This design was run with a modified .lib file in place of the original IHP SG13G2 PDK's. Gate delays, capacitances and power were changed (see the excerpt below), so these are not the results of the original IHP SG13G2. The PDK's .lef, .gds and wire RC files are unchanged.

--- src/rtl/bcd_seg_pkg.sv ---
// Shared constants and types for the multiplexed BCD seven-segment display.
package bcd_seg_pkg;
  localparam int NUM_DIGITS = 4;
  localparam logic [6:0] SEG_BLANK = 7'b1111111;
  localparam logic [6:0] SEG_DASH  = 7'b0111111;
  typedef logic [1:0] digit_idx_t;
endpackage

--- src/rtl/bcd_seg_display_seg7_decode.sv ---
// Nibble to active-low {g,f,e,d,c,b,a} segment decoder; non-BCD nibbles show a dash.
module seg7_decode
  import bcd_seg_pkg::*;
(
  input  logic [3:0] nibble,
  output logic [6:0] seg
);
  always_comb begin
    seg = SEG_DASH;
    case (nibble)
      4'd0: seg = 7'b1000000;
      4'd1: seg = 7'b1111001;
      4'd2: seg = 7'b0100100;
      4'd3: seg = 7'b0110000;
      4'd4: seg = 7'b0011001;
      4'd5: seg = 7'b0010010;
      4'd6: seg = 7'b0000010;
      4'd7: seg = 7'b1111000;
      4'd8: seg = 7'b0000000;
      4'd9: seg = 7'b0010000;
      default: seg = SEG_DASH;
    endcase
  end
endmodule

--- src/rtl/bcd_seg_display.sv ---
// Four-digit multiplexed BCD seven-segment driver with registered outputs.
// Optional leading-zero blanking: define LEADING_ZERO_BLANK_EN.
module bcd_seg_display
  import bcd_seg_pkg::*;
#(
  parameter int REFRESH_DIV = 100000
) (
  input  logic                  clk,
  input  logic                  reset,
  input  logic                  bcd_valid,
  input  logic [15:0]           bcd,
  output logic [6:0]            seg,
  output logic [NUM_DIGITS-1:0] an,
  output logic                  dp,
  output logic                  bcd_err
);
  localparam int CW = (REFRESH_DIV > 1) ? $clog2(REFRESH_DIV) : 1;

  logic [15:0]   cap;
  logic [CW-1:0] cnt;
  digit_idx_t    idx;
  logic          tick;
  logic [3:0]    nibble;
  logic [6:0]    seg_dec;
  logic          blank;
  logic          err_c;

  assign tick   = (cnt == CW'(REFRESH_DIV - 1));
  assign nibble = cap[idx*4 +: 4];
  assign dp     = 1'b1;

  seg7_decode u_dec (.nibble(nibble), .seg(seg_dec));

`ifdef LEADING_ZERO_BLANK_EN
  // A digit blanks only when it and every higher digit are zero; ones never blanks.
  always_comb begin
    blank = 1'b0;
    case (idx)
      2'd1:    blank = (cap[15:4]  == 12'd0);
      2'd2:    blank = (cap[15:8]  == 8'd0);
      2'd3:    blank = (cap[15:12] == 4'd0);
      default: blank = 1'b0;
    endcase
  end
`else
  assign blank = 1'b0;
`endif

  always_comb begin
    err_c = 1'b0;
    for (int i = 0; i < NUM_DIGITS; i++)
      if (cap[i*4 +: 4] > 4'd9) err_c = 1'b1;
  end

  // Outputs derive from registered idx/cap, so a capture coinciding with a
  // tick lands together with the new digit select: no stale-digit glitch.
  always_ff @(posedge clk) begin
    if (reset) begin
      cap     <= '0;
      cnt     <= '0;
      idx     <= '0;
      seg     <= SEG_BLANK;
      an      <= '1;
      bcd_err <= 1'b0;
    end else begin
      if (bcd_valid) cap <= bcd;
      if (tick) begin
        cnt <= '0;
        idx <= idx + 1'b1;
      end else begin
        cnt <= cnt + 1'b1;
      end
      seg     <= blank ? SEG_BLANK : seg_dec;
      an      <= ~(NUM_DIGITS'(1) << idx);
      bcd_err <= err_c;
    end
  end
endmodule

--- config.mk ---
export PLATFORM = ihp-sg13g2
export DESIGN_NAME = bcd_seg_display
export DESIGN_NICKNAME = d
export VERILOG_FILES = /design/src/rtl/bcd_seg_pkg.sv /design/src/rtl/bcd_seg_display_seg7_decode.sv /design/src/rtl/bcd_seg_display.sv
export SDC_FILE = /design/constraint.sdc
export NUM_CORES = 1
export LEC_CHECK = 0
export BUFFER_PORTS_ARGS = -buffer_cell sg13g2_buf_4
export CORE_UTILIZATION = 45
export CTS_BUF_LIST = sg13g2_buf_2 sg13g2_buf_4 sg13g2_buf_8
export DETAILED_ROUTE_END_ITERATION = 6
export LIB_FILES = /design/modified/sg13g2_stdcell_typ_1p20V_25C.lib
export PLACE_DENSITY = 0.66
export SYNTH_ARGS = -nofsm -noshare
export SYNTH_HDL_FRONTEND = slang
export SYNTH_SLANG_ARGS = --single-unit
--- constraint.sdc ---
create_clock -name clk -period 1.5 [get_ports clk]
set_input_delay 0.3 -clock clk [delete_from_list [all_inputs] [get_ports clk]]
set_output_delay 0.3 -clock clk [all_outputs]
set_load 0.02 [all_outputs]
--- ihp-sg13g2_excerpts/config.mk ---
# Excerpt of ihp-sg13g2/config.mk
# The design's config.mk overrides what is set with ?=.
export DONT_USE_CELLS += \
sg13g2_lgcp_1 \
sg13g2_sighold \
sg13g2_slgcp_1 \
sg13g2_dfrbp_2
export IO_PLACER_V ?= Metal2
export IO_PLACER_H ?= Metal3
export MIN_ROUTING_LAYER    ?= Metal2
export MAX_ROUTING_LAYER    ?= Metal5
--- ihp-sg13g2_excerpts/tech.lef ---
# Excerpt of ihp-sg13g2/lef/sg13g2_tech.lef
LAYER Metal2
  TYPE ROUTING ;
  DIRECTION VERTICAL ;
  PITCH 0.48 ;
  WIDTH 0.20 ;
END Metal2
LAYER Metal3
  TYPE ROUTING ;
  DIRECTION HORIZONTAL ;
  PITCH 0.42 ;
  WIDTH 0.20 ;
END Metal3
LAYER Metal4
  TYPE ROUTING ;
  DIRECTION VERTICAL ;
  PITCH 0.48 ;
  WIDTH 0.20 ;
END Metal4
LAYER Metal5
  TYPE ROUTING ;
  DIRECTION HORIZONTAL ;
  PITCH 0.42 ;
  WIDTH 0.20 ;
END Metal5
# Excerpt of ihp-sg13g2/lef/sg13g2_stdcell.lef
SITE CoreSite
  CLASS CORE ;
  SIZE 0.48 BY 3.78 ;
END CoreSite
--- ihp-sg13g2_excerpts/setRC.tcl ---
# Excerpt of ihp-sg13g2/setRC.tcl
# kohm/um and pF/um, for estimates until the routed wires are extracted.
set_layer_rc -layer Metal2 -resistance 2.53519E-03 -capacitance 1.69121E-04
set_layer_rc -layer Metal3 -resistance 1.54329E-03 -capacitance 1.82832E-04
set_layer_rc -layer Metal4 -resistance 6.31424E-04 -capacitance 1.66454E-04
set_layer_rc -layer Metal5 -resistance 6.84051E-04 -capacitance 8.57431E-05
set_wire_rc -signal -resistance 2.07259E-03 -capacitance 1.73072E-04
set_wire_rc -clock -resistance 2.48603E-03 -capacitance 1.44812E-04
--- ihp-sg13g2_excerpts/modified/cells.lib ---
/* modified .lib (not the original values) */
/* An excerpt, not the whole library; the values are the modified ones that the flow read. Cells:
   for some kinds of gate, the type with the most total area after synthesis of the first run. It
   also covers part of the worst setup path after layout of the first run. Delay tables are given
   for some arcs of that path, cut to the rows and columns near its slews and loads. Where several
   tables fit an arc's edges, the slowest sets its delay; tables that set no delay on this path are
   left out. The other tables are samples, cut to their first index points. Other cells, attributes
   and tables are omitted. */
/* /design/modified/sg13g2_stdcell_typ_1p20V_25C.lib (modified) */
library (sg13g2_stdcell_typ_1p20V_25C) {
  delay_model : table_lookup;
  capacitive_load_unit (1,pf);
  leakage_power_unit : "1pW";
  time_unit : "1ns";
  voltage_unit : "1V";
  nom_voltage : 1.2;
  power_lut_template (POWER_7x7ds1) {
    variable_1 : input_transition_time;
    variable_2 : total_output_net_capacitance;
  }
  lu_table_template (TIMING_DELAY_7x7ds1) {
    variable_1 : input_net_transition;
    variable_2 : total_output_net_capacitance;
  }
  power_lut_template (passive_POWER_7x1ds1) {
    variable_1 : input_transition_time;
  }
  cell (sg13g2_a21oi_1) {
    area : 9.072;
    cell_leakage_power : 122.49;
    pin (Y) {
      direction : "output";
      function : "!((A1*A2)+B1)";
      max_capacitance : 0.3;
      internal_power () {
        related_pin : "B1";
        rise_power (POWER_7x7ds1) {
          index_1 ("0.0186, 0.0966");
          index_2 ("0.001, 0.0234, 0.039");
          values ( \
            "0.00310874, 0.003729, 0.00367178", \
            "0.00302634, 0.00338401, 0.00345059" \
          );
        }
      }
    }
    pin (A1) {
      direction : "input";
      capacitance : 0.00388796;
      rise_capacitance : 0.00385184;
      fall_capacitance : 0.00392408;
    }
    pin (A2) {
      direction : "input";
      capacitance : 0.00393384;
      rise_capacitance : 0.00399361;
      fall_capacitance : 0.00387408;
    }
    pin (B1) {
      direction : "input";
      capacitance : 0.00371299;
      rise_capacitance : 0.00380395;
      fall_capacitance : 0.00362205;
    }
  }
  cell (sg13g2_a221oi_1) {
    area : 14.5152;
    pin (Y) {
      direction : "output";
      function : "!((A1*A2)+(B1*B2)+C1)";
      max_capacitance : 0.3;
      timing () {
        related_pin : "C1";
        timing_sense : negative_unate;
        timing_type : combinational;
        when : "(!A1 * !A2 * B1 * !B2)";
        cell_fall (TIMING_DELAY_7x7ds1) {
          index_1 ("0.0966, 0.174");
          index_2 ("0.001, 0.0234, 0.039");
          values ( \
            "0.0427093, 0.104756, 0.136583", \
            "0.0542241, 0.134595, 0.171804" \
          );
        }
      }
    }
    pin (A1) {
      direction : "input";
      capacitance : 0.00382685;
      rise_capacitance : 0.00379421;
      fall_capacitance : 0.00385949;
    }
    pin (A2) {
      direction : "input";
      capacitance : 0.00387319;
      rise_capacitance : 0.00393548;
      fall_capacitance : 0.00381091;
    }
    pin (B1) {
      direction : "input";
      capacitance : 0.00377264;
      rise_capacitance : 0.00376191;
      fall_capacitance : 0.00378338;
    }
    pin (B2) {
      direction : "input";
      capacitance : 0.00389656;
      rise_capacitance : 0.00397997;
      fall_capacitance : 0.00381316;
    }
    pin (C1) {
      direction : "input";
      capacitance : 0.00368411;
      rise_capacitance : 0.00378405;
      fall_capacitance : 0.00358417;
    }
  }
  cell (sg13g2_and4_1) {
    area : 14.5152;
    cell_leakage_power : 150.39;
    pin (X) {
      direction : "output";
      function : "(A*B*C*D)";
      max_capacitance : 0.3;
      timing () {
        related_pin : "A";
        timing_sense : positive_unate;
        timing_type : combinational;
        cell_rise (TIMING_DELAY_7x7ds1) {
          index_1 ("0.0186, 0.0966, 0.174");
          index_2 ("0.001, 0.0234");
          values ( \
            "0.0819238, 0.141588", \
            "0.103579, 0.163737", \
            "0.121266, 0.182084" \
          );
        }
      }
    }
    pin (A) {
      direction : "input";
      capacitance : 0.00246456;
      rise_capacitance : 0.00245066;
      fall_capacitance : 0.00247847;
    }
    pin (B) {
      direction : "input";
      capacitance : 0.00259562;
      rise_capacitance : 0.00263147;
      fall_capacitance : 0.00255976;
    }
    pin (C) {
      direction : "input";
      capacitance : 0.00259084;
      rise_capacitance : 0.00263637;
      fall_capacitance : 0.00254531;
    }
    pin (D) {
      direction : "input";
      capacitance : 0.00259912;
      rise_capacitance : 0.00265446;
      fall_capacitance : 0.00254376;
    }
  }
  cell (sg13g2_buf_1) {
    area : 7.2576;
    pin (X) {
      direction : "output";
      function : "A";
      max_capacitance : 0.3;
      timing () {
        related_pin : "A";
        timing_sense : positive_unate;
        timing_type : combinational;
        cell_fall (TIMING_DELAY_7x7ds1) {
          index_1 ("0.0186, 0.0966, 0.174");
          index_2 ("0.0234, 0.039");
          values ( \
            "0.0863128, 0.114219", \
            "0.113709, 0.141668", \
            "0.130771, 0.158818" \
          );
        }
      }
    }
    pin (A) {
      direction : "input";
      capacitance : 0.00316875;
      rise_capacitance : 0.00320982;
      fall_capacitance : 0.00312767;
    }
  }
  cell (sg13g2_buf_16) {
    area : 45.36;
    cell_leakage_power : 1426.95;
    pin (X) {
      direction : "output";
      function : "A";
      max_capacitance : 4.8;
    }
    pin (A) {
      direction : "input";
      capacitance : 0.0238699;
      rise_capacitance : 0.0242701;
      fall_capacitance : 0.0234696;
    }
  }
  cell (sg13g2_dfrbpq_1) {
    area : 48.9888;
    cell_leakage_power : 541.147;
    pin (Q) {
      direction : "output";
      function : "IQ";
      max_capacitance : 0.3;
      timing () {
        related_pin : "CLK";
        timing_sense : non_unate;
        timing_type : rising_edge;
        cell_rise (TIMING_DELAY_7x7ds1) {
          index_1 ("0.0186, 0.0966");
          index_2 ("0.0234, 0.039, 0.0648");
          values ( \
            "0.188323, 0.225141, 0.286231", \
            "0.220747, 0.257664, 0.318449" \
          );
        }
      }
    }
    pin (CLK) {
      direction : "input";
      capacitance : 0.00288047;
      rise_capacitance : 0.00308812;
      fall_capacitance : 0.0026382;
      internal_power () {
        rise_power (passive_POWER_7x1ds1) {
          index_1 ("0.0186, 0.0966, 0.174");
          values ( \
            "0.0134771, 0.0130058, 0.013038" \
          );
        }
      }
    }
    pin (D) {
      direction : "input";
      capacitance : 0.0014764;
      rise_capacitance : 0.00146591;
      fall_capacitance : 0.00148691;
    }
    pin (RESET_B) {
      direction : "input";
      capacitance : 0.00529013;
      rise_capacitance : 0.00530045;
      fall_capacitance : 0.00528152;
    }
    ff (IQ,IQN) {
      clear : "RESET_B'";
      clocked_on : "CLK";
      next_state : "D";
    }
  }
  cell (sg13g2_inv_1) {
    area : 5.4432;
    cell_leakage_power : 43.4722;
    pin (Y) {
      direction : "output";
      function : "!(A)";
      max_capacitance : 0.3;
      timing () {
        related_pin : "A";
        timing_sense : negative_unate;
        timing_type : combinational;
        cell_rise (TIMING_DELAY_7x7ds1) {
          index_1 ("0.0186, 0.0966");
          index_2 ("0.001, 0.0234");
          values ( \
            "0.0205647, 0.0848969", \
            "0.0398334, 0.127379" \
          );
        }
      }
    }
    pin (A) {
      direction : "input";
      capacitance : 0.0030395;
      rise_capacitance : 0.00309435;
      fall_capacitance : 0.00298465;
    }
  }
  cell (sg13g2_mux4_1) {
    area : 38.1024;
    cell_leakage_power : 423.127;
    pin (X) {
      direction : "output";
      function : "(A0*(!S0*!S1))+(A1*(S0*!S1))+(A2*(!S0*S1))+(A3*(S0*S1))";
      max_capacitance : 0.3;
      timing () {
        related_pin : "S0";
        timing_sense : negative_unate;
        timing_type : combinational;
        when : "(A2 * !A3 * S1)";
        cell_fall (TIMING_DELAY_7x7ds1) {
          index_1 ("0.174, 0.3294");
          index_2 ("0.0234, 0.039, 0.0648");
          values ( \
            "0.279128, 0.311843, 0.361581", \
            "0.309445, 0.342027, 0.391751" \
          );
        }
      }
    }
    pin (A0) {
      direction : "input";
      capacitance : 0.0035893;
      rise_capacitance : 0.00364539;
      fall_capacitance : 0.00353321;
    }
    pin (A1) {
      direction : "input";
      capacitance : 0.00356006;
      rise_capacitance : 0.00361271;
      fall_capacitance : 0.00350743;
    }
    pin (A2) {
      direction : "input";
      capacitance : 0.00358755;
      rise_capacitance : 0.00364141;
      fall_capacitance : 0.0035337;
    }
    pin (A3) {
      direction : "input";
      capacitance : 0.00366722;
      rise_capacitance : 0.00371957;
      fall_capacitance : 0.00361486;
    }
    pin (S0) {
      direction : "input";
      capacitance : 0.0106409;
      rise_capacitance : 0.0126816;
      fall_capacitance : 0.0086003;
    }
    pin (S1) {
      direction : "input";
      capacitance : 0.00647328;
      rise_capacitance : 0.00654456;
      fall_capacitance : 0.00640201;
    }
  }
  cell (sg13g2_nand2_1) {
    area : 7.2576;
    cell_leakage_power : 93.4324;
    pin (Y) {
      direction : "output";
      function : "!(A*B)";
      max_capacitance : 0.3;
    }
    pin (A) {
      direction : "input";
      capacitance : 0.00401144;
      rise_capacitance : 0.00406942;
      fall_capacitance : 0.00395347;
    }
    pin (B) {
      direction : "input";
      capacitance : 0.00413959;
      rise_capacitance : 0.00430348;
      fall_capacitance : 0.00397568;
    }
  }
  cell (sg13g2_nand2b_1) {
    area : 9.072;
    pin (Y) {
      direction : "output";
      function : "!(!A_N*B)";
      max_capacitance : 0.3;
      timing () {
        related_pin : "A_N";
        timing_sense : positive_unate;
        timing_type : combinational;
        cell_fall (TIMING_DELAY_7x7ds1) {
          index_1 ("0.0186, 0.0966, 0.174");
          index_2 ("0.001, 0.0234, 0.039");
          values ( \
            "0.0751804, 0.190423, 0.267318", \
            "0.11383, 0.229784, 0.306864", \
            "0.137808, 0.254119, 0.331201" \
          );
        }
      }
    }
    pin (A_N) {
      direction : "input";
      capacitance : 0.00311663;
      rise_capacitance : 0.00315822;
      fall_capacitance : 0.00307504;
    }
    pin (B) {
      direction : "input";
      capacitance : 0.00420526;
      rise_capacitance : 0.00436976;
      fall_capacitance : 0.00404079;
    }
  }
  cell (sg13g2_nor2_1) {
    area : 7.2576;
    cell_leakage_power : 87.0697;
    pin (Y) {
      direction : "output";
      function : "!(A+B)";
      max_capacitance : 0.3;
      timing () {
        related_pin : "A";
        timing_sense : negative_unate;
        timing_type : combinational;
        cell_rise (TIMING_DELAY_7x7ds1) {
          index_1 ("0.0186, 0.0966, 0.174");
          index_2 ("0.001, 0.0234");
          values ( \
            "0.0281051, 0.115854", \
            "0.0439591, 0.136707", \
            "0.0525736, 0.154901" \
          );
        }
      }
      internal_power () {
        related_pin : "B";
        rise_power (POWER_7x7ds1) {
          index_1 ("0.0186, 0.0966, 0.174");
          index_2 ("0.001, 0.0234");
          values ( \
            "0.00307025, 0.00364451", \
            "0.0029556, 0.00329636", \
            "0.00316739, 0.00326596" \
          );
        }
      }
    }
    pin (A) {
      direction : "input";
      capacitance : 0.00340556;
      rise_capacitance : 0.00337364;
      fall_capacitance : 0.00343748;
    }
    pin (B) {
      direction : "input";
      capacitance : 0.00326935;
      rise_capacitance : 0.0033519;
      fall_capacitance : 0.00318678;
    }
  }
  cell (sg13g2_o21ai_1) {
    area : 9.072;
    cell_leakage_power : 100.046;
    pin (Y) {
      direction : "output";
      function : "!((A1+A2)*B1)";
      max_capacitance : 0.3;
      timing () {
        related_pin : "A2";
        timing_sense : negative_unate;
        timing_type : combinational;
        cell_rise (TIMING_DELAY_7x7ds1) {
          index_1 ("0.0186, 0.0966");
          index_2 ("0.001, 0.0234");
          values ( \
            "0.0631625, 0.233673", \
            "0.0949292, 0.272151" \
          );
        }
      }
    }
    pin (A1) {
      direction : "input";
      capacitance : 0.00465274;
      rise_capacitance : 0.00478057;
      fall_capacitance : 0.00452491;
    }
    pin (A2) {
      direction : "input";
      capacitance : 0.00461003;
      rise_capacitance : 0.00486801;
      fall_capacitance : 0.00435205;
    }
    pin (B1) {
      direction : "input";
      capacitance : 0.00442929;
      rise_capacitance : 0.00455348;
      fall_capacitance : 0.0043051;
    }
  }
  cell (sg13g2_or2_2) {
    area : 10.8864;
    cell_leakage_power : 126.089;
    pin (X) {
      direction : "output";
      function : "(A+B)";
      max_capacitance : 0.6;
      timing () {
        related_pin : "A";
        timing_sense : positive_unate;
        timing_type : combinational;
        cell_rise (TIMING_DELAY_7x7ds1) {
          index_1 ("0.0186, 0.0966");
          index_2 ("0.001, 0.0468, 0.078");
          values ( \
            "0.0539277, 0.111931, 0.147291", \
            "0.0875788, 0.146205, 0.181551" \
          );
        }
      }
    }
    pin (A) {
      direction : "input";
      capacitance : 0.00297187;
      rise_capacitance : 0.00295769;
      fall_capacitance : 0.00298606;
    }
    pin (B) {
      direction : "input";
      capacitance : 0.00276319;
      rise_capacitance : 0.0028266;
      fall_capacitance : 0.00269978;
    }
  }
  cell (sg13g2_tiehi) {
    area : 7.2576;
    cell_leakage_power : 76.0666;
    pin (L_HI) {
      direction : "output";
      function : "1";
    }
  }
  cell (sg13g2_xnor2_1) {
    area : 14.5152;
    cell_leakage_power : 165.552;
    pin (Y) {
      direction : "output";
      function : "!(A^B)";
      max_capacitance : 0.3;
      timing () {
        related_pin : "A";
        timing_sense : non_unate;
        timing_type : combinational;
        cell_rise (TIMING_DELAY_7x7ds1) {
          index_1 ("0.0186, 0.0966, 0.174");
          index_2 ("0.001, 0.0234");
          values ( \
            "0.0620116, 0.212513", \
            "0.0934091, 0.249185", \
            "0.112914, 0.280858" \
          );
        }
      }
    }
    pin (A) {
      direction : "input";
      capacitance : 0.00579044;
      rise_capacitance : 0.00582463;
      fall_capacitance : 0.00575626;
    }
    pin (B) {
      direction : "input";
      capacitance : 0.00524096;
      rise_capacitance : 0.0052629;
      fall_capacitance : 0.00521902;
    }
  }
}
Results with the modified .lib:
Yosys cells after proc, flatten, opt, wreduce, memory -nomap -nowiden --
Memory sizes are Yosys's and may differ from the RTL's. A register that Yosys moved wholly into a read port is not among the register bits. Cells that the tools add are included.
Cells by class: mux-type cells 4, shift operators 2, magnitude comparators 4, equality and inequality tests 1, $add $sub $neg 2, bitwise logic cells 1, reductions and logical operators 1
Operator list (number):
- $add A17 B1 Y17 const B | 1
- $eq A17 B17 Y1 const B | 1
- $gt A4 B4 Y1 const B | 4
- $shiftx A16 B5 Y4 | 1
- $mux W1 | 4
- $not A4 Y4 | 1
- $shl A1 B2 Y4 const A | 1
- $add A2 B1 Y2 const B | 1
- $reduce_or A2 Y1 | 1
Word-level totals: output and inout bits 13, memories kept 1, input bits 19, ROM bits 112, register bits 40, word-level logic and storage cells 21
Memories:
- (no name shown) | words 16, bits a word 7, read ports 1, clocked after memory_dff 1, write ports 0, line bcd_seg_display_seg7_decode.sv:10 | case (nibble)

Depth between registers and ports, before layout --
Gate-level depths: netlist of the first run.
depth after elaboration 5, depth in mapped cells 7, mapped depth without buffers 5

Modules after synthesis --
A second synthesis of the first run with hierarchy kept.
Second synthesis, totals: cell total of the unflattened synthesis 227, area total of the unflattened synthesis 4055.1 um^2
By module, submodules not included:
- bcd_seg_display | area an instance 3862.9 um^2, seq. area each 2302.5 um^2, cells an instance 205, instances 1
- seg7_decode | area an instance 192.3 um^2, seq. area each 0.0 um^2, cells an instance 22, instances 1

Worst setup path after synthesis of the first run --
No wires, ideal clock.
path kind flip-flop to flip-flop, start register idx[0], end register seg[3], required time 1.400 ns, setup time 0.100 ns, stages on the path, launching flop included 7, arrival time 0.929 ns, clock period less this slack 1.029 ns, setup slack 0.471 ns, path buffers 1, path through dfrbpq_1 buf_16 mux4_1 or2_2 o21ai_1 a221oi_1 inv_1
On the way: longest elaborated chain between the ends 1
Ends and longest elaborated chain:
- start: declaration | line bcd_seg_display.sv:21 | digit_idx_t idx;
- start signal: assignment | line bcd_seg_display.sv:69 | idx <= idx + 1'b1;
- $shiftx A16 B5 Y4 | line bcd_seg_display.sv:29 | assign nibble = cap[idx*4 +: 4];
- end: declaration | line bcd_seg_display.sv:12 | output logic [6:0] seg,
No other way between the ends. A chain may end at the register's enable or synchronous reset.

Worst setup path in the final report of the first run --
Same ends and word-level chain as after synthesis.

Cells and area after synthesis of the first run, for the excerpt's cell types --
Cells by type:
- dfrbpq_1 | number 47, total area 2302.5 um^2
- a21oi_1 | number 21, total area 190.5 um^2
- nor2_1 | number 26, total area 188.7 um^2
- nand2_1 | number 25, total area 181.4 um^2
- nand2b_1 | number 20, total area 181.4 um^2
- mux4_1 | number 4, total area 152.4 um^2
- xnor2_1 | number 10, total area 145.2 um^2
- o21ai_1 | number 10, total area 90.7 um^2
- and4_1 | number 4, total area 58.1 um^2
- buf_16 | number 1, total area 45.4 um^2
- buf_1 | number 6, total area 43.5 um^2
- inv_1 | number 4, total area 21.8 um^2
- or2_2 | number 2, total area 21.8 um^2
- a221oi_1 | number 1, total area 14.5 um^2
- tiehi | number 1, total area 7.3 um^2
- types not in the excerpt (15) | number 40, total area 479.0 um^2
- total | number 222, total area 4124.1 um^2

Cell delays on the worst setup path of the routed design of the first run --
Extracted parasitics: loads include the wires, and delays are computed at the effective capacitance, not at the whole load.
Start of the path: path kind flip-flop to flip-flop, launch clock arrival 0.1919 ns
Arc by arc:
- dfrbpq_1 | arc CLK to Q, edges rise to rise, input wire delay 0.0000 ns, input slew 0.0363 ns, fanout 5, output load 0.0610 pF, cell delay 0.2839 ns
- mux4_1 | arc S0 to X, edges rise to fall, input wire delay 0.0010 ns, input slew 0.2135 ns, fanout 5, output load 0.0238 pF, cell delay 0.2874 ns
- buf_1 | arc A to X, edges fall to fall, input wire delay 0.0003 ns, input slew 0.0826 ns, fanout 5, output load 0.0283 pF, cell delay 0.1174 ns
- nand2b_1 | arc A_N to Y, edges fall to fall, input wire delay 0.0002 ns, input slew 0.0750 ns, fanout 2, output load 0.0104 pF, cell delay 0.1517 ns
- o21ai_1 | arc A2 to Y, edges fall to rise, input wire delay 0.0001 ns, input slew 0.0918 ns, fanout 1, output load 0.0046 pF, cell delay 0.1218 ns
- a221oi_1 | arc C1 to Y, edges rise to fall, input wire delay 0.0000 ns, input slew 0.0968 ns, fanout 1, output load 0.0039 pF, cell delay 0.0507 ns
- inv_1 | arc A to Y, edges fall to rise, input wire delay 0.0000 ns, input slew 0.0662 ns, fanout 1, output load 0.0021 pF, cell delay 0.0363 ns
End of the path: arrival time 1.2428 ns, required time 1.5940 ns, setup slack 0.3512 ns

Results with the modified .lib:
==> impl_results.html, run 1 <==
<table>
<tr><th>Metric</th><th>Value</th></tr>
<tr><th colspan="2">Critical path</th></tr>
<tr><td>CP Class</td><td>register to register</td></tr>
<tr><td>Buffers &amp; Inverters on Critical Path</td><td>2</td></tr>
<tr><td>Slowest stage cell on the critical path</td><td>sg13g2_mux4_1</td></tr>
<tr><td>Biggest fanout along the worst timing path</td><td>5</td></tr>
<tr><td>Max incr delay on CP</td><td>0.29 ns</td></tr>
<tr><td>Ordered cell list for the critical path</td><td>mux4_1, buf_1, nand2b_1, o21ai_1, a221oi_1, inv_1</td></tr>
<tr><td>Crit-path leading delay family</td><td>multiplexers</td></tr>
<tr><td>Required @ worst endpoint</td><td>1.59 ns</td></tr>
<tr><td>CP Data Arrival Time</td><td>1.24 ns</td></tr>
<tr><td>Setup crit start kind</td><td>register</td></tr>
<tr><td>Critical Path Sink Type</td><td>register</td></tr>
<tr><th colspan="2">Die</th></tr>
<tr><td>Die Span Y</td><td>130.7 µm</td></tr>
<tr><td>Tap cell count</td><td>0</td></tr>
<tr><td>Die X</td><td>130.7 µm</td></tr>
<tr><td>Die area</td><td>17090 µm²</td></tr>
<tr><td>Placement Rows</td><td>24</td></tr>
<tr><td>Effective utilization at floorplan</td><td>47.83%</td></tr>
<tr><td>Placeable core region</td><td>8622 µm²</td></tr>
<tr><td>Number of ports placed on the die boundary</td><td>32</td></tr>
<tr><th colspan="2">Placed design</th></tr>
<tr><td>Post-detailed-placement cell area</td><td>4843 µm²</td></tr>
<tr><td>Routability Congestion</td><td>0.4874</td></tr>
<tr><td>Cell total after placement</td><td>301</td></tr>
<tr><td>Number of port buffers</td><td>30</td></tr>
<tr><td>Detailed placement HPWL</td><td>4517 µm</td></tr>
<tr><th colspan="2">Cells and area</th></tr>
<tr><td>Post-route cell area</td><td>4979 µm²</td></tr>
<tr><td>Antenna diode count</td><td>0</td></tr>
<tr><td>Post-layout net count</td><td>331</td></tr>
<tr><td>Filler cell count in the final layout</td><td>493</td></tr>
<tr><td>Seq. cell area</td><td>2302 µm²</td></tr>
<tr><td>Footprint of the multi-input gates</td><td>1633 µm²</td></tr>
<tr><td>Most frequent cells in the layout</td><td>48 x sg13g2_tiehi, 47 x sg13g2_dfrbpq_1, 39 x sg13g2_buf_4</td></tr>
<tr><td>Non-filler cells, final</td><td>311</td></tr>
<tr><td>Layout overhead on the synthesized area</td><td>20.72%</td></tr>
<tr><td>Proportion of layout cells with a drive suffix above 1</td><td>13.83%</td></tr>
<tr><td>Most common cell after layout, fill and taps aside</td><td>sg13g2_tiehi</td></tr>
<tr><th colspan="2">Detailed routing</th></tr>
<tr><td>Total wire length</td><td>5849 µm</td></tr>
<tr><td>Via count</td><td>1623</td></tr>
<tr><td>Number of violations reported at the end of detailed-routing iteration 0</td><td>84</td></tr>
<tr><td>Vias per cell</td><td>5.219</td></tr>
<tr><td>Detailed-routing iteration count for the pre-antenna-repair pass</td><td>4</td></tr>
<tr><td>DRC violation count after routing</td><td>0</td></tr>
<tr><td>Wire length per cell</td><td>18.81 µm</td></tr>
<tr><td>Remaining number of nets flagged by the antenna check after routing</td><td>0</td></tr>
<tr><th colspan="2">Synthesis</th></tr>
<tr><td>Portion of the post-synthesis area used by sequential elements</td><td>55.83%</td></tr>
<tr><td>Prevailing post-synth register cell</td><td>sg13g2_dfrbpq_1</td></tr>
<tr><td>Synthesized area</td><td>4124 µm²</td></tr>
<tr><td>Number of register bits inferred by synthesis</td><td>47</td></tr>
<tr><td>Total number of yosys warnings</td><td>1</td></tr>
<tr><td>Mean instance size in the synthesized netlist</td><td>18.58 µm²</td></tr>
<tr><td>Number of distinct library cells after synthesis</td><td>30</td></tr>
<tr><td>Count of mapped cells out of synthesis</td><td>222</td></tr>
<tr><th colspan="2">Power</th></tr>
<tr><td>Register share of total power</td><td>72.8%</td></tr>
<tr><td>Leakage dissipation</td><td>306.5 nW</td></tr>
<tr><td>Proportion of total power due to net switching</td><td>13.26%</td></tr>
<tr><td>Clock share of power</td><td>20.4%</td></tr>
<tr><td>Internal power</td><td>2.536 mW</td></tr>
<tr><td>Peak VDD IR</td><td>4.726 mV</td></tr>
<tr><td>Final Total Pwr</td><td>2.924 mW</td></tr>
<tr><td>Pwr/cell area</td><td>587.4 nW/µm²</td></tr>
<tr><td>Power dissipated by switching net loads</td><td>0.3877 mW</td></tr>
<tr><td>Portion of total power attributed to combinational logic</td><td>6.8%</td></tr>
<tr><th colspan="2">CTS</th></tr>
<tr><td>Clock tree from TritonCTS</td><td>built</td></tr>
<tr><td>CTS-repair resized insts</td><td>0</td></tr>
<tr><td>CTS Buf Count</td><td>9</td></tr>
<tr><td>Post-CTS setup-driven buffer insertion count</td><td>0</td></tr>
<tr><td>Sinks on Clock Net</td><td>47</td></tr>
<tr><td>Worst skew pair latency</td><td>0.19 ns</td></tr>
<tr><td>Clock tree root driver cell</td><td>sg13g2_buf_4</td></tr>
<tr><td>H-tree lvl count</td><td>3</td></tr>
<tr><td>Hold-fix buffers at CTS</td><td>0</td></tr>
<tr><td>Clock transition at path regs</td><td>0.04 ns</td></tr>
<tr><td>Maximum buffer depth of the clock tree</td><td>2</td></tr>
<tr><th colspan="2">STA</th></tr>
<tr><td>Setup repair after global routing missed its margin</td><td>no</td></tr>
<tr><td>Setup Viol. Count Final</td><td>0</td></tr>
<tr><td>Total count of hold-check failures in the final report</td><td>0</td></tr>
<tr><td>Worst rel slew slack</td><td>91.49%</td></tr>
<tr><td>Minimum period implied by the final worst setup slack</td><td>1.149 ns</td></tr>
<tr><td>Pins Over Slew Limit</td><td>0</td></tr>
<tr><td>Number of max-fanout violations in the final report</td><td>0</td></tr>
<tr><td>Maximum achievable frequency</td><td>870.5 MHz</td></tr>
<tr><td>Share of the clock period used by the worst path after layout</td><td>76.59%</td></tr>
<tr><td>Worst Skew</td><td>0.002321 ns</td></tr>
<tr><td>Worst-Margin Slew</td><td>0.2135 ns</td></tr>
<tr><td>Final total negative setup slack</td><td>0 ns</td></tr>
<tr><th colspan="2">Flow run</th></tr>
<tr><td>Max Cap Viol</td><td>0</td></tr>
<tr><th colspan="2">GRT</th></tr>
<tr><td>Total global routing track utilization</td><td>5.046%</td></tr>
<tr><td>First-pass GRT wire length</td><td>9691 µm</td></tr>
<tr><td>Vias in the first global route</td><td>1725</td></tr>
<tr><td>Largest net degree at the start of global routing</td><td>9</td></tr>
<tr><td>Total overflow reported by the global router</td><td>0</td></tr>
<tr><td>Initial antenna violation count</td><td>0</td></tr>
<tr><th colspan="2">Hold path</th></tr>
<tr><td>Worst min-delay path class</td><td>register to register</td></tr>
<tr><th colspan="2">Status</th></tr>
<tr><td>Result of the run</td><td>completed</td></tr>
</table>
per-layer routing:
layer | vias to the layer above | GRT usage (%) | routed length, µm
Metal5 | - | 0 | 0
Metal4 | 0 | 0 | 12
Metal3 | 6 | 8.563 | 2779
Metal2 | 698 | 12.03 | 3057
Metal1 | 919 | - | -
layout make-up:
class	count	area share, %
Tie cell	48	6.997
Clock buffer	9	2.624
Clock inverter	1	0.1093
Inverter	4	0.4373
Multi-Input combinational cell	158	32.80
Sequential cell	47	46.25
Timing Repair Buffer	44	10.79
power groups by stage:
stage / Clock, mW / Combinational (mW) / Sequential [mW]
2_1_floorplan: 0 / 0.103 / 2.15
3_3_place_gp: 0 / 0.197 / 2.15
3_5_place_dp: 0 / 0.199 / 2.15
4_1_cts: 0.617 / 0.199 / 2.13
5_1_grt: 0.664 / 0.216 / 2.13
6_report: 0.597 / 0.199 / 2.13
cells in the mapped netlist (5+ instances only):
cell,instances,area [µm²]
sg13g2_dfrbpq_1,47,2302
sg13g2_nor2_1,26,188.7
sg13g2_nand2_1,25,181.4
sg13g2_a21oi_1,21,190.5
sg13g2_nand2b_1,20,181.4
sg13g2_o21ai_1,10,90.72
sg13g2_xnor2_1,10,145.2
sg13g2_nand3_1,9,81.65
sg13g2_xor2_1,8,116.1
sg13g2_buf_1,6,43.55
sg13g2_nand4_1,5,54.43
worst paths after layout:
check	startpoint	endpoint	slack, ns	cells after the start
worst max-delay path	idx[0]	seg[3]	0.35	6
worst min-delay path	cnt[0]	cnt[0]	0.26	1
worst max register to register	idx[0]	seg[3]	0.35	6
worst min register to register	cnt[0]	cnt[0]	0.26	1
state kept, by name, indices dropped and copies added, names as in the netlist:
name     flops
cnt         17
cap         16
seg          7
an           4
idx          2
bcd_err      1
metrics by stage:
| step | util [%] | setup slack, ns | hold slack, ns |
|---|---|---|---|
| after floorplan | - | 0.4710 | 0.2333 |
| after global placement | 56.17 | 0.4055 | 0.2458 |
| after detailed placement | 56.17 | 0.3710 | 0.2521 |
| after CTS | 57.74 | 0.3569 | 0.2590 |
| after global routing | 57.74 | 0.2811 | 0.2427 |
| final | 57.74 | 0.3512 | 0.2600 |
worst register-to-register path, stage delays in order (launching register included):
cell and delay (ns):
sg13g2_dfrbpq_1 0.28, sg13g2_mux4_1 0.29, sg13g2_buf_1 0.12, sg13g2_nand2b_1 0.15, sg13g2_o21ai_1 0.12, sg13g2_a221oi_1 0.05, sg13g2_inv_1 0.04
logic make-up (layout without fill, tap and decap cells):
logic type	after synthesis	after routing	synth area share (%)
AOI/OAI and AO/OA	33	33	7.479
muxes	4	4	3.696
DFF	47	47	55.83
other	1	48	0.1760
buffers and inverters	16	58	4.399
xor gates and xnor gates	18	18	6.335
and+or+nand+nor	103	103	22.09
(Power assumes the default switching activity.)
==> inputs of run 2 (changes only) <==
- PLACE_DENSITY: 0.66 -> 0.69
- clock period: 1.5 -> 1 ns (I/O delays scaled with it)
Results with the modified .lib:
==> run 2 against run 1 <==
- maximum frequency up 18%
- critical path depth decreased by 1
- flip-flop and latch count did not move
- largest power group unchanged
- core utilization grew 2.6 points
==> impl_results.html, run 2 (synthesis results as in run 1) <==
<table>
<tr><th>Metric</th><th>Value</th></tr>
<tr><th colspan="2">GRT</th></tr>
<tr><td>Total overflow reported by the global router</td><td>0</td></tr>
<tr><td>Largest net degree at the start of global routing</td><td>9</td></tr>
<tr><td>Initial antenna violation count</td><td>0</td></tr>
<tr><td>Vias in the first global route</td><td>1728</td></tr>
<tr><td>First-pass GRT wire length</td><td>9878 µm</td></tr>
<tr><td>Total global routing track utilization</td><td>5.099%</td></tr>
<tr><th colspan="2">Cells and area</th></tr>
<tr><td>Filler cell count in the final layout</td><td>480</td></tr>
<tr><td>Most common cell after layout, fill and taps aside</td><td>sg13g2_tiehi</td></tr>
<tr><td>Non-filler cells, final</td><td>337</td></tr>
<tr><td>Number of flip-flops in the largest register</td><td>17</td></tr>
<tr><td>Seq. cell area</td><td>2306 µm²</td></tr>
<tr><td>Most frequent cells in the layout</td><td>48 x sg13g2_tiehi, 45 x sg13g2_dfrbpq_1, 42 x sg13g2_buf_4</td></tr>
<tr><td>Antenna diode count</td><td>0</td></tr>
<tr><td>Post-layout net count</td><td>351</td></tr>
<tr><td>Registers with the most flip-flops</td><td>cnt (17), cap (16), seg (7)</td></tr>
<tr><td>Fin util</td><td>60.37%</td></tr>
<tr><td>Footprint of the multi-input gates</td><td>1635 µm²</td></tr>
<tr><td>Register containing the most flip-flops in the final layout</td><td>cnt</td></tr>
<tr><td>Proportion of layout cells with a drive suffix above 1</td><td>15.73%</td></tr>
<tr><td>Layout overhead on the synthesized area</td><td>26.22%</td></tr>
<tr><th colspan="2">Status</th></tr>
<tr><td>Result of the run</td><td>completed</td></tr>
<tr><th colspan="2">Critical path</th></tr>
<tr><td>Ordered cell list for the critical path</td><td>mux4_1, or2_2, buf_4, a221oi_1, inv_1</td></tr>
<tr><td>Crit-path leading delay family</td><td>multiplexers</td></tr>
<tr><td>Biggest fanout along the worst timing path</td><td>7</td></tr>
<tr><td>Setup crit start kind</td><td>register</td></tr>
<tr><td>Slowest stage cell on the critical path</td><td>sg13g2_mux4_1</td></tr>
<tr><td>Worst-case register-to-register setup slack</td><td>0.02 ns</td></tr>
<tr><td>Critical Path Sink Type</td><td>register</td></tr>
<tr><td>Required @ worst endpoint</td><td>1.09 ns</td></tr>
<tr><td>CP Data Arrival Time</td><td>1.07 ns</td></tr>
<tr><td>CP Class</td><td>register to register</td></tr>
<tr><td>Buffers &amp; Inverters on Critical Path</td><td>2</td></tr>
<tr><td>Max incr delay on CP</td><td>0.28 ns</td></tr>
<tr><th colspan="2">Power</th></tr>
<tr><td>Peak VDD IR</td><td>7.887 mV</td></tr>
<tr><td>Internal power</td><td>3.864 mW</td></tr>
<tr><td>Portion of total power attributed to combinational logic</td><td>7.4%</td></tr>
<tr><td>Proportion of total power due to net switching</td><td>13.77%</td></tr>
<tr><td>Power dissipated by switching net loads</td><td>0.6173 mW</td></tr>
<tr><td>Clock share of power</td><td>21.4%</td></tr>
<tr><td>Final Total Pwr</td><td>4.482 mW</td></tr>
<tr><td>Register share of total power</td><td>71.2%</td></tr>
<tr><td>Leakage dissipation</td><td>289.2 nW</td></tr>
<tr><td>Pwr/cell area</td><td>861.0 nW/µm²</td></tr>
<tr><th colspan="2">Detailed routing</th></tr>
<tr><td>Detailed-routing iteration count for the pre-antenna-repair pass</td><td>4</td></tr>
<tr><td>Metal4 layer wire length in the routed design</td><td>20 µm</td></tr>
<tr><td>Metal2 wire length</td><td>3293 µm</td></tr>
<tr><td>Vias per cell</td><td>4.920</td></tr>
<tr><td>Via count</td><td>1658</td></tr>
<tr><td>Wire length per cell</td><td>17.88 µm</td></tr>
<tr><td>Total wire length</td><td>6026 µm</td></tr>
<tr><td>Remaining number of nets flagged by the antenna check after routing</td><td>0</td></tr>
<tr><td>Metal3 wire length</td><td>2712 µm</td></tr>
<tr><td>Number of violations reported at the end of detailed-routing iteration 0</td><td>80</td></tr>
<tr><td>DRC violation count after routing</td><td>0</td></tr>
<tr><th colspan="2">Die</th></tr>
<tr><td>Placeable core region</td><td>8622 µm²</td></tr>
<tr><td>Number of ports placed on the die boundary</td><td>32</td></tr>
<tr><td>Die area</td><td>17090 µm²</td></tr>
<tr><td>Die X</td><td>130.7 µm</td></tr>
<tr><td>Placement Rows</td><td>24</td></tr>
<tr><td>Tap cell count</td><td>0</td></tr>
<tr><td>Effective utilization at floorplan</td><td>47.83%</td></tr>
<tr><td>Die Span Y</td><td>130.7 µm</td></tr>
<tr><th colspan="2">STA</th></tr>
<tr><td>Setup repair after global routing missed its margin</td><td>yes</td></tr>
<tr><td>Setup Viol. Count Final</td><td>0</td></tr>
<tr><td>Worst rel slew slack</td><td>92.75%</td></tr>
<tr><td>Worst-Margin Slew</td><td>0.1817 ns</td></tr>
<tr><td>Share of the clock period used by the worst path after layout</td><td>97.68%</td></tr>
<tr><td>Maximum achievable frequency</td><td>1024 MHz</td></tr>
<tr><td>Minimum period implied by the final worst setup slack</td><td>0.9768 ns</td></tr>
<tr><td>Worst Skew</td><td>0.004829 ns</td></tr>
<tr><td>Total count of hold-check failures in the final report</td><td>0</td></tr>
<tr><td>Number of max-fanout violations in the final report</td><td>0</td></tr>
<tr><td>Pins Over Slew Limit</td><td>0</td></tr>
<tr><th colspan="2">Placed design</th></tr>
<tr><td>Detailed placement HPWL</td><td>4660 µm</td></tr>
<tr><td>Routability Congestion</td><td>0.4917</td></tr>
<tr><td>Number of port buffers</td><td>30</td></tr>
<tr><td>Cell total after placement</td><td>312</td></tr>
<tr><th colspan="2">CTS</th></tr>
<tr><td>Worst skew pair latency</td><td>0.19 ns</td></tr>
<tr><td>Clock transition at path regs</td><td>0.04 ns</td></tr>
<tr><td>CTS Buf Count</td><td>9</td></tr>
<tr><td>Clock tree root driver cell</td><td>sg13g2_buf_4</td></tr>
<tr><td>Maximum buffer depth of the clock tree</td><td>2</td></tr>
<tr><td>Clock tree from TritonCTS</td><td>built</td></tr>
<tr><td>H-tree lvl count</td><td>3</td></tr>
<tr><td>Sinks on Clock Net</td><td>47</td></tr>
<tr><th colspan="2">Hold path</th></tr>
<tr><td>Worst min-delay path class</td><td>input pin to register</td></tr>
<tr><th colspan="2">Flow run</th></tr>
<tr><td>Max Cap Viol</td><td>0</td></tr>
</table>
run 2: layout make-up:
| cell class | instances | share of cell area, % |
|---|---|---|
| flip-flops and latches | 47 | 44.30 |
| clock inverters | 7 | 0.7320 |
| inverters | 4 | 0.4183 |
| clock buffers | 9 | 2.510 |
| repair buffers | 64 | 13.94 |
| tie cells | 48 | 6.692 |
| multi-input cells | 158 | 31.40 |
run 2: what timing repair did:
item | in CTS | in global routing
gates resized for setup | 0 | 5
hold buffers | 0 | 0
setup buffers | 0 | 9
endpoints found under the setup margin | 0 | 19
run 2: final timing paths:
path | start | to | cells past startpoint
setup / recovery | idx[0] | seg[3] | 5
setup reg to reg | idx[0] | seg[3] | 5
hold reg to reg | cap[0] | cap[0] | 2
hold / removal | bcd[1] | cap[1] | 3
run 2: layer usage:
metal   up-vias  part of all wire, %  GRT usage [%]
Metal1      966                    -              -
Metal3        6                   45          8.216
Metal5        -                    0              0
Metal2      686                   55          12.74
Metal4        0                 0.33              0
run 2: per-stage QoR:
step	setup slack, ns	hold slack (ns)	area (µm²)	setup TNS [ns]
after floorplan	0.01608	0.2333	4467	0
after global placement	0.04513	0.2798	4928	0
after detailed placement	0.01533	0.2810	4935	0
after CTS	0.007656	0.1550	5104	0
after global routing	-0.01949	0.1555	5206	-0.05306
final	0.02318	0.1622	5206	0
run 2: worst register-to-register path, stage delays in order, from the launching register on:
cell	delay, ns
sg13g2_dfrbpq_2	0.22
sg13g2_mux4_1	0.28
sg13g2_or2_2	0.14
sg13g2_buf_4	0.07
sg13g2_a221oi_1	0.13
sg13g2_inv_1	0.04
run 2: power groups by stage:
stage	clock [mW]	sequential [mW]	combinational (mW)
floorplan	0	3.23	0.154
global placement	0	3.22	0.312
detailed placement	0	3.22	0.318
CTS	0.991	3.19	0.319
global route	1.06	3.19	0.361
finish	0.960	3.19	0.332
==> inputs of run 3 (changes only) <==
- BUFFER_PORTS_ARGS: -buffer_cell sg13g2_buf_4 -> -buffer_cell sg13g2_buf_2
Results with the modified .lib:
==> run 3 against run 2 <==
- critical path depth unchanged
- critical path type unchanged
- largest cell class unchanged
- power down 1.2%
- first-iteration DRC count is 13% higher
- register-to-register slack about the same
==> impl_results.html, run 3 (synthesis results as in run 1) <==
<table>
<tr><th>Metric</th><th>Value</th></tr>
<tr><th colspan="2">Die</th></tr>
<tr><td>Placement Rows</td><td>24</td></tr>
<tr><td>Placeable core region</td><td>8622 µm²</td></tr>
<tr><td>Tap cell count</td><td>0</td></tr>
<tr><td>Number of ports placed on the die boundary</td><td>32</td></tr>
<tr><td>Effective utilization at floorplan</td><td>47.83%</td></tr>
<tr><td>Die X</td><td>130.7 µm</td></tr>
<tr><td>Die Span Y</td><td>130.7 µm</td></tr>
<tr><td>Die area</td><td>17090 µm²</td></tr>
<tr><th colspan="2">STA</th></tr>
<tr><td>Worst-Margin Slew</td><td>0.1675 ns</td></tr>
<tr><td>Minimum period implied by the final worst setup slack</td><td>0.9773 ns</td></tr>
<tr><td>Final total negative setup slack</td><td>0 ns</td></tr>
<tr><td>Share of the clock period used by the worst path after layout</td><td>97.73%</td></tr>
<tr><td>Number of max-fanout violations in the final report</td><td>0</td></tr>
<tr><td>Pins Over Slew Limit</td><td>0</td></tr>
<tr><td>Setup Viol. Count Final</td><td>0</td></tr>
<tr><td>Total count of hold-check failures in the final report</td><td>0</td></tr>
<tr><td>Maximum achievable frequency</td><td>1023 MHz</td></tr>
<tr><td>Setup repair after global routing missed its margin</td><td>yes</td></tr>
<tr><td>Worst rel slew slack</td><td>93.32%</td></tr>
<tr><td>Worst Skew</td><td>0.006140 ns</td></tr>
<tr><th colspan="2">Detailed routing</th></tr>
<tr><td>Wire length per cell</td><td>18.22 µm</td></tr>
<tr><td>Remaining number of nets flagged by the antenna check after routing</td><td>0</td></tr>
<tr><td>Total wire length</td><td>6122 µm</td></tr>
<tr><td>Number of violations reported at the end of detailed-routing iteration 0</td><td>90</td></tr>
<tr><td>DRC violation count after routing</td><td>0</td></tr>
<tr><td>Detailed-routing iteration count for the pre-antenna-repair pass</td><td>4</td></tr>
<tr><td>Via count</td><td>1653</td></tr>
<tr><td>Vias per cell</td><td>4.920</td></tr>
<tr><th colspan="2">CTS</th></tr>
<tr><td>Clock transition at path regs</td><td>0.04 ns</td></tr>
<tr><td>Worst skew pair latency</td><td>0.19 ns</td></tr>
<tr><td>Clock tree from TritonCTS</td><td>built</td></tr>
<tr><td>Maximum buffer depth of the clock tree</td><td>2</td></tr>
<tr><td>H-tree lvl count</td><td>3</td></tr>
<tr><td>Clock tree root driver cell</td><td>sg13g2_buf_4</td></tr>
<tr><td>CTS Buf Count</td><td>9</td></tr>
<tr><td>Sinks on Clock Net</td><td>47</td></tr>
<tr><th colspan="2">GRT</th></tr>
<tr><td>Vias in the first global route</td><td>1706</td></tr>
<tr><td>First-pass GRT wire length</td><td>9820 µm</td></tr>
<tr><td>Total global routing track utilization</td><td>5.081%</td></tr>
<tr><td>Largest net degree at the start of global routing</td><td>9</td></tr>
<tr><td>Total overflow reported by the global router</td><td>0</td></tr>
<tr><td>Initial antenna violation count</td><td>0</td></tr>
<tr><th colspan="2">Power</th></tr>
<tr><td>Pwr/cell area</td><td>885.4 nW/µm²</td></tr>
<tr><td>Peak VDD IR</td><td>8.843 mV</td></tr>
<tr><td>Leakage dissipation</td><td>301.8 nW</td></tr>
<tr><th colspan="2">Cells and area</th></tr>
<tr><td>Proportion of layout cells with a drive suffix above 1</td><td>14.58%</td></tr>
<tr><td>Number of flip-flops in the largest register</td><td>17</td></tr>
<tr><td>Post-layout net count</td><td>350</td></tr>
<tr><td>Post-route cell area</td><td>5004 µm²</td></tr>
<tr><td>Most common cell after layout, fill and taps aside</td><td>sg13g2_tiehi</td></tr>
<tr><td>Registers with the most flip-flops</td><td>cnt (17), cap (16), seg (7)</td></tr>
<tr><td>Register containing the most flip-flops in the final layout</td><td>cnt</td></tr>
<tr><td>Filler cell count in the final layout</td><td>489</td></tr>
<tr><td>Most frequent cells in the layout</td><td>48 x sg13g2_tiehi, 46 x sg13g2_dfrbpq_1, 32 x sg13g2_buf_2</td></tr>
<tr><td>Antenna diode count</td><td>0</td></tr>
<tr><td>Layout overhead on the synthesized area</td><td>21.34%</td></tr>
<tr><th colspan="2">Critical path</th></tr>
<tr><td>Setup crit start kind</td><td>register</td></tr>
<tr><td>Critical Path Sink Type</td><td>register</td></tr>
<tr><td>RR Startpoint</td><td>idx[0]</td></tr>
<tr><td>Biggest fanout along the worst timing path</td><td>7</td></tr>
<tr><td>CP Data Arrival Time</td><td>1.07 ns</td></tr>
<tr><td>Worst-case register-to-register setup slack</td><td>0.02 ns</td></tr>
<tr><td>Required @ worst endpoint</td><td>1.09 ns</td></tr>
<tr><td>Depth of the worst register-to-register path</td><td>5</td></tr>
<tr><td>CP Class</td><td>register to register</td></tr>
<tr><td>Critical register-to-register path endpoint</td><td>seg[3]</td></tr>
<tr><th colspan="2">Placed design</th></tr>
<tr><td>Number of port buffers</td><td>30</td></tr>
<tr><td>Routability Congestion</td><td>0.4937</td></tr>
<tr><td>Post-detailed-placement cell area</td><td>4763 µm²</td></tr>
<tr><td>Detailed placement HPWL</td><td>4697 µm</td></tr>
<tr><th colspan="2">Hold path</th></tr>
<tr><td>Worst hold path depth</td><td>3</td></tr>
<tr><td>Worst Hold Endpoint</td><td>cap[15]</td></tr>
<tr><td>Worst min-delay path class</td><td>input pin to register</td></tr>
<tr><td>Hold Path Origin</td><td>bcd[15]</td></tr>
<tr><th colspan="2">Flow run</th></tr>
<tr><td>Max Cap Viol</td><td>0</td></tr>
<tr><th colspan="2">Status</th></tr>
<tr><td>Result of the run</td><td>completed</td></tr>
</table>
==> run 3: cell count changes in the layout (fill, tap and decap cells not counted) <==
cell / change
sg13g2_buf_8: -1
sg13g2_dfrbpq_1: +1
sg13g2_nand2_1: -1
sg13g2_nand2_2: +1
sg13g2_buf_2: +29
sg13g2_buf_4: -32
sg13g2_buf_1: +3
sg13g2_dfrbpq_2: -1
==> run 3: final cells by class <==
cell class | instances | area (µm²) | area share [%]
multi-input combinational | 158 | 1638 | 32.74
clock buffer | 9 | 130.6 | 2.611
sequential | 47 | 2304 | 46.05
tie | 48 | 348.4 | 6.962
timing repair buffer | 63 | 522.5 | 10.44
clock inverter | 7 | 38.10 | 0.7614
inverter | 4 | 21.77 | 0.4351
==> run 3: what timing repair did <==
| item | CTS | global route |
|---|---|---|
| resized for setup | 0 | 5 |
| setup buffers | 0 | 8 |
| endpoints found under the setup margin | 0 | 13 |
| hold buffers | 0 | 0 |
==> run 3: where the power goes <==
| part | internal, mW | total (mW) | switching [mW] |
|---|---|---|---|
| sequential | 3.16 | 3.19 | 0.0269 |
| combinational | 0.138 | 0.287 | 0.149 |
| clock | 0.521 | 0.958 | 0.437 |
| total | 3.82 | 4.43 | 0.613 |
==> run 3: through the flow <==
stage                     worst slack (ns)  cells  total power [mW]  util [%]  hold slack, ns
final                              0.02271    336             4.430     58.04          0.1734
after global routing              -0.03479    336             4.555     58.04          0.1542
after CTS                         0.004618    328             4.456     57.20          0.1592
after detailed placement           0.01662    312             3.495     55.24          0.2811
after global placement             0.04399    312             3.488     55.24          0.2791
after floorplan                    0.01608    269             3.384         -          0.2333
==> run 3: worst max path at each step <==
stage               slack [ns]  endpoint  startpoint
detailed placement        0.02    seg[3]      idx[0]
CTS                      0.005    seg[3]      idx[0]
global route             -0.03    seg[3]      idx[0]
finish                    0.02    seg[3]      idx[0]
global placement          0.04    seg[3]      idx[0]
floorplan                 0.02   cnt[15]      cnt[0]
==> run 3: worst max-delay path, stage by stage, from the launching register on <==
cell and delay, ns:
sg13g2_dfrbpq_2 0.21, sg13g2_mux4_1 0.28, sg13g2_or2_2 0.15, sg13g2_o21ai_1 0.11, sg13g2_a221oi_1 0.08, sg13g2_inv_1 0.04
==> run 3: metal layers <==
metal / vias to the layer above / global-route usage (%) / routed length (µm)
Metal5: - / 0 / 0
Metal3: 12 / 7.951 / 2621
Metal1: 963 / - / -
Metal2: 678 / 13.01 / 3456
Metal4: 0 / 0 / 45
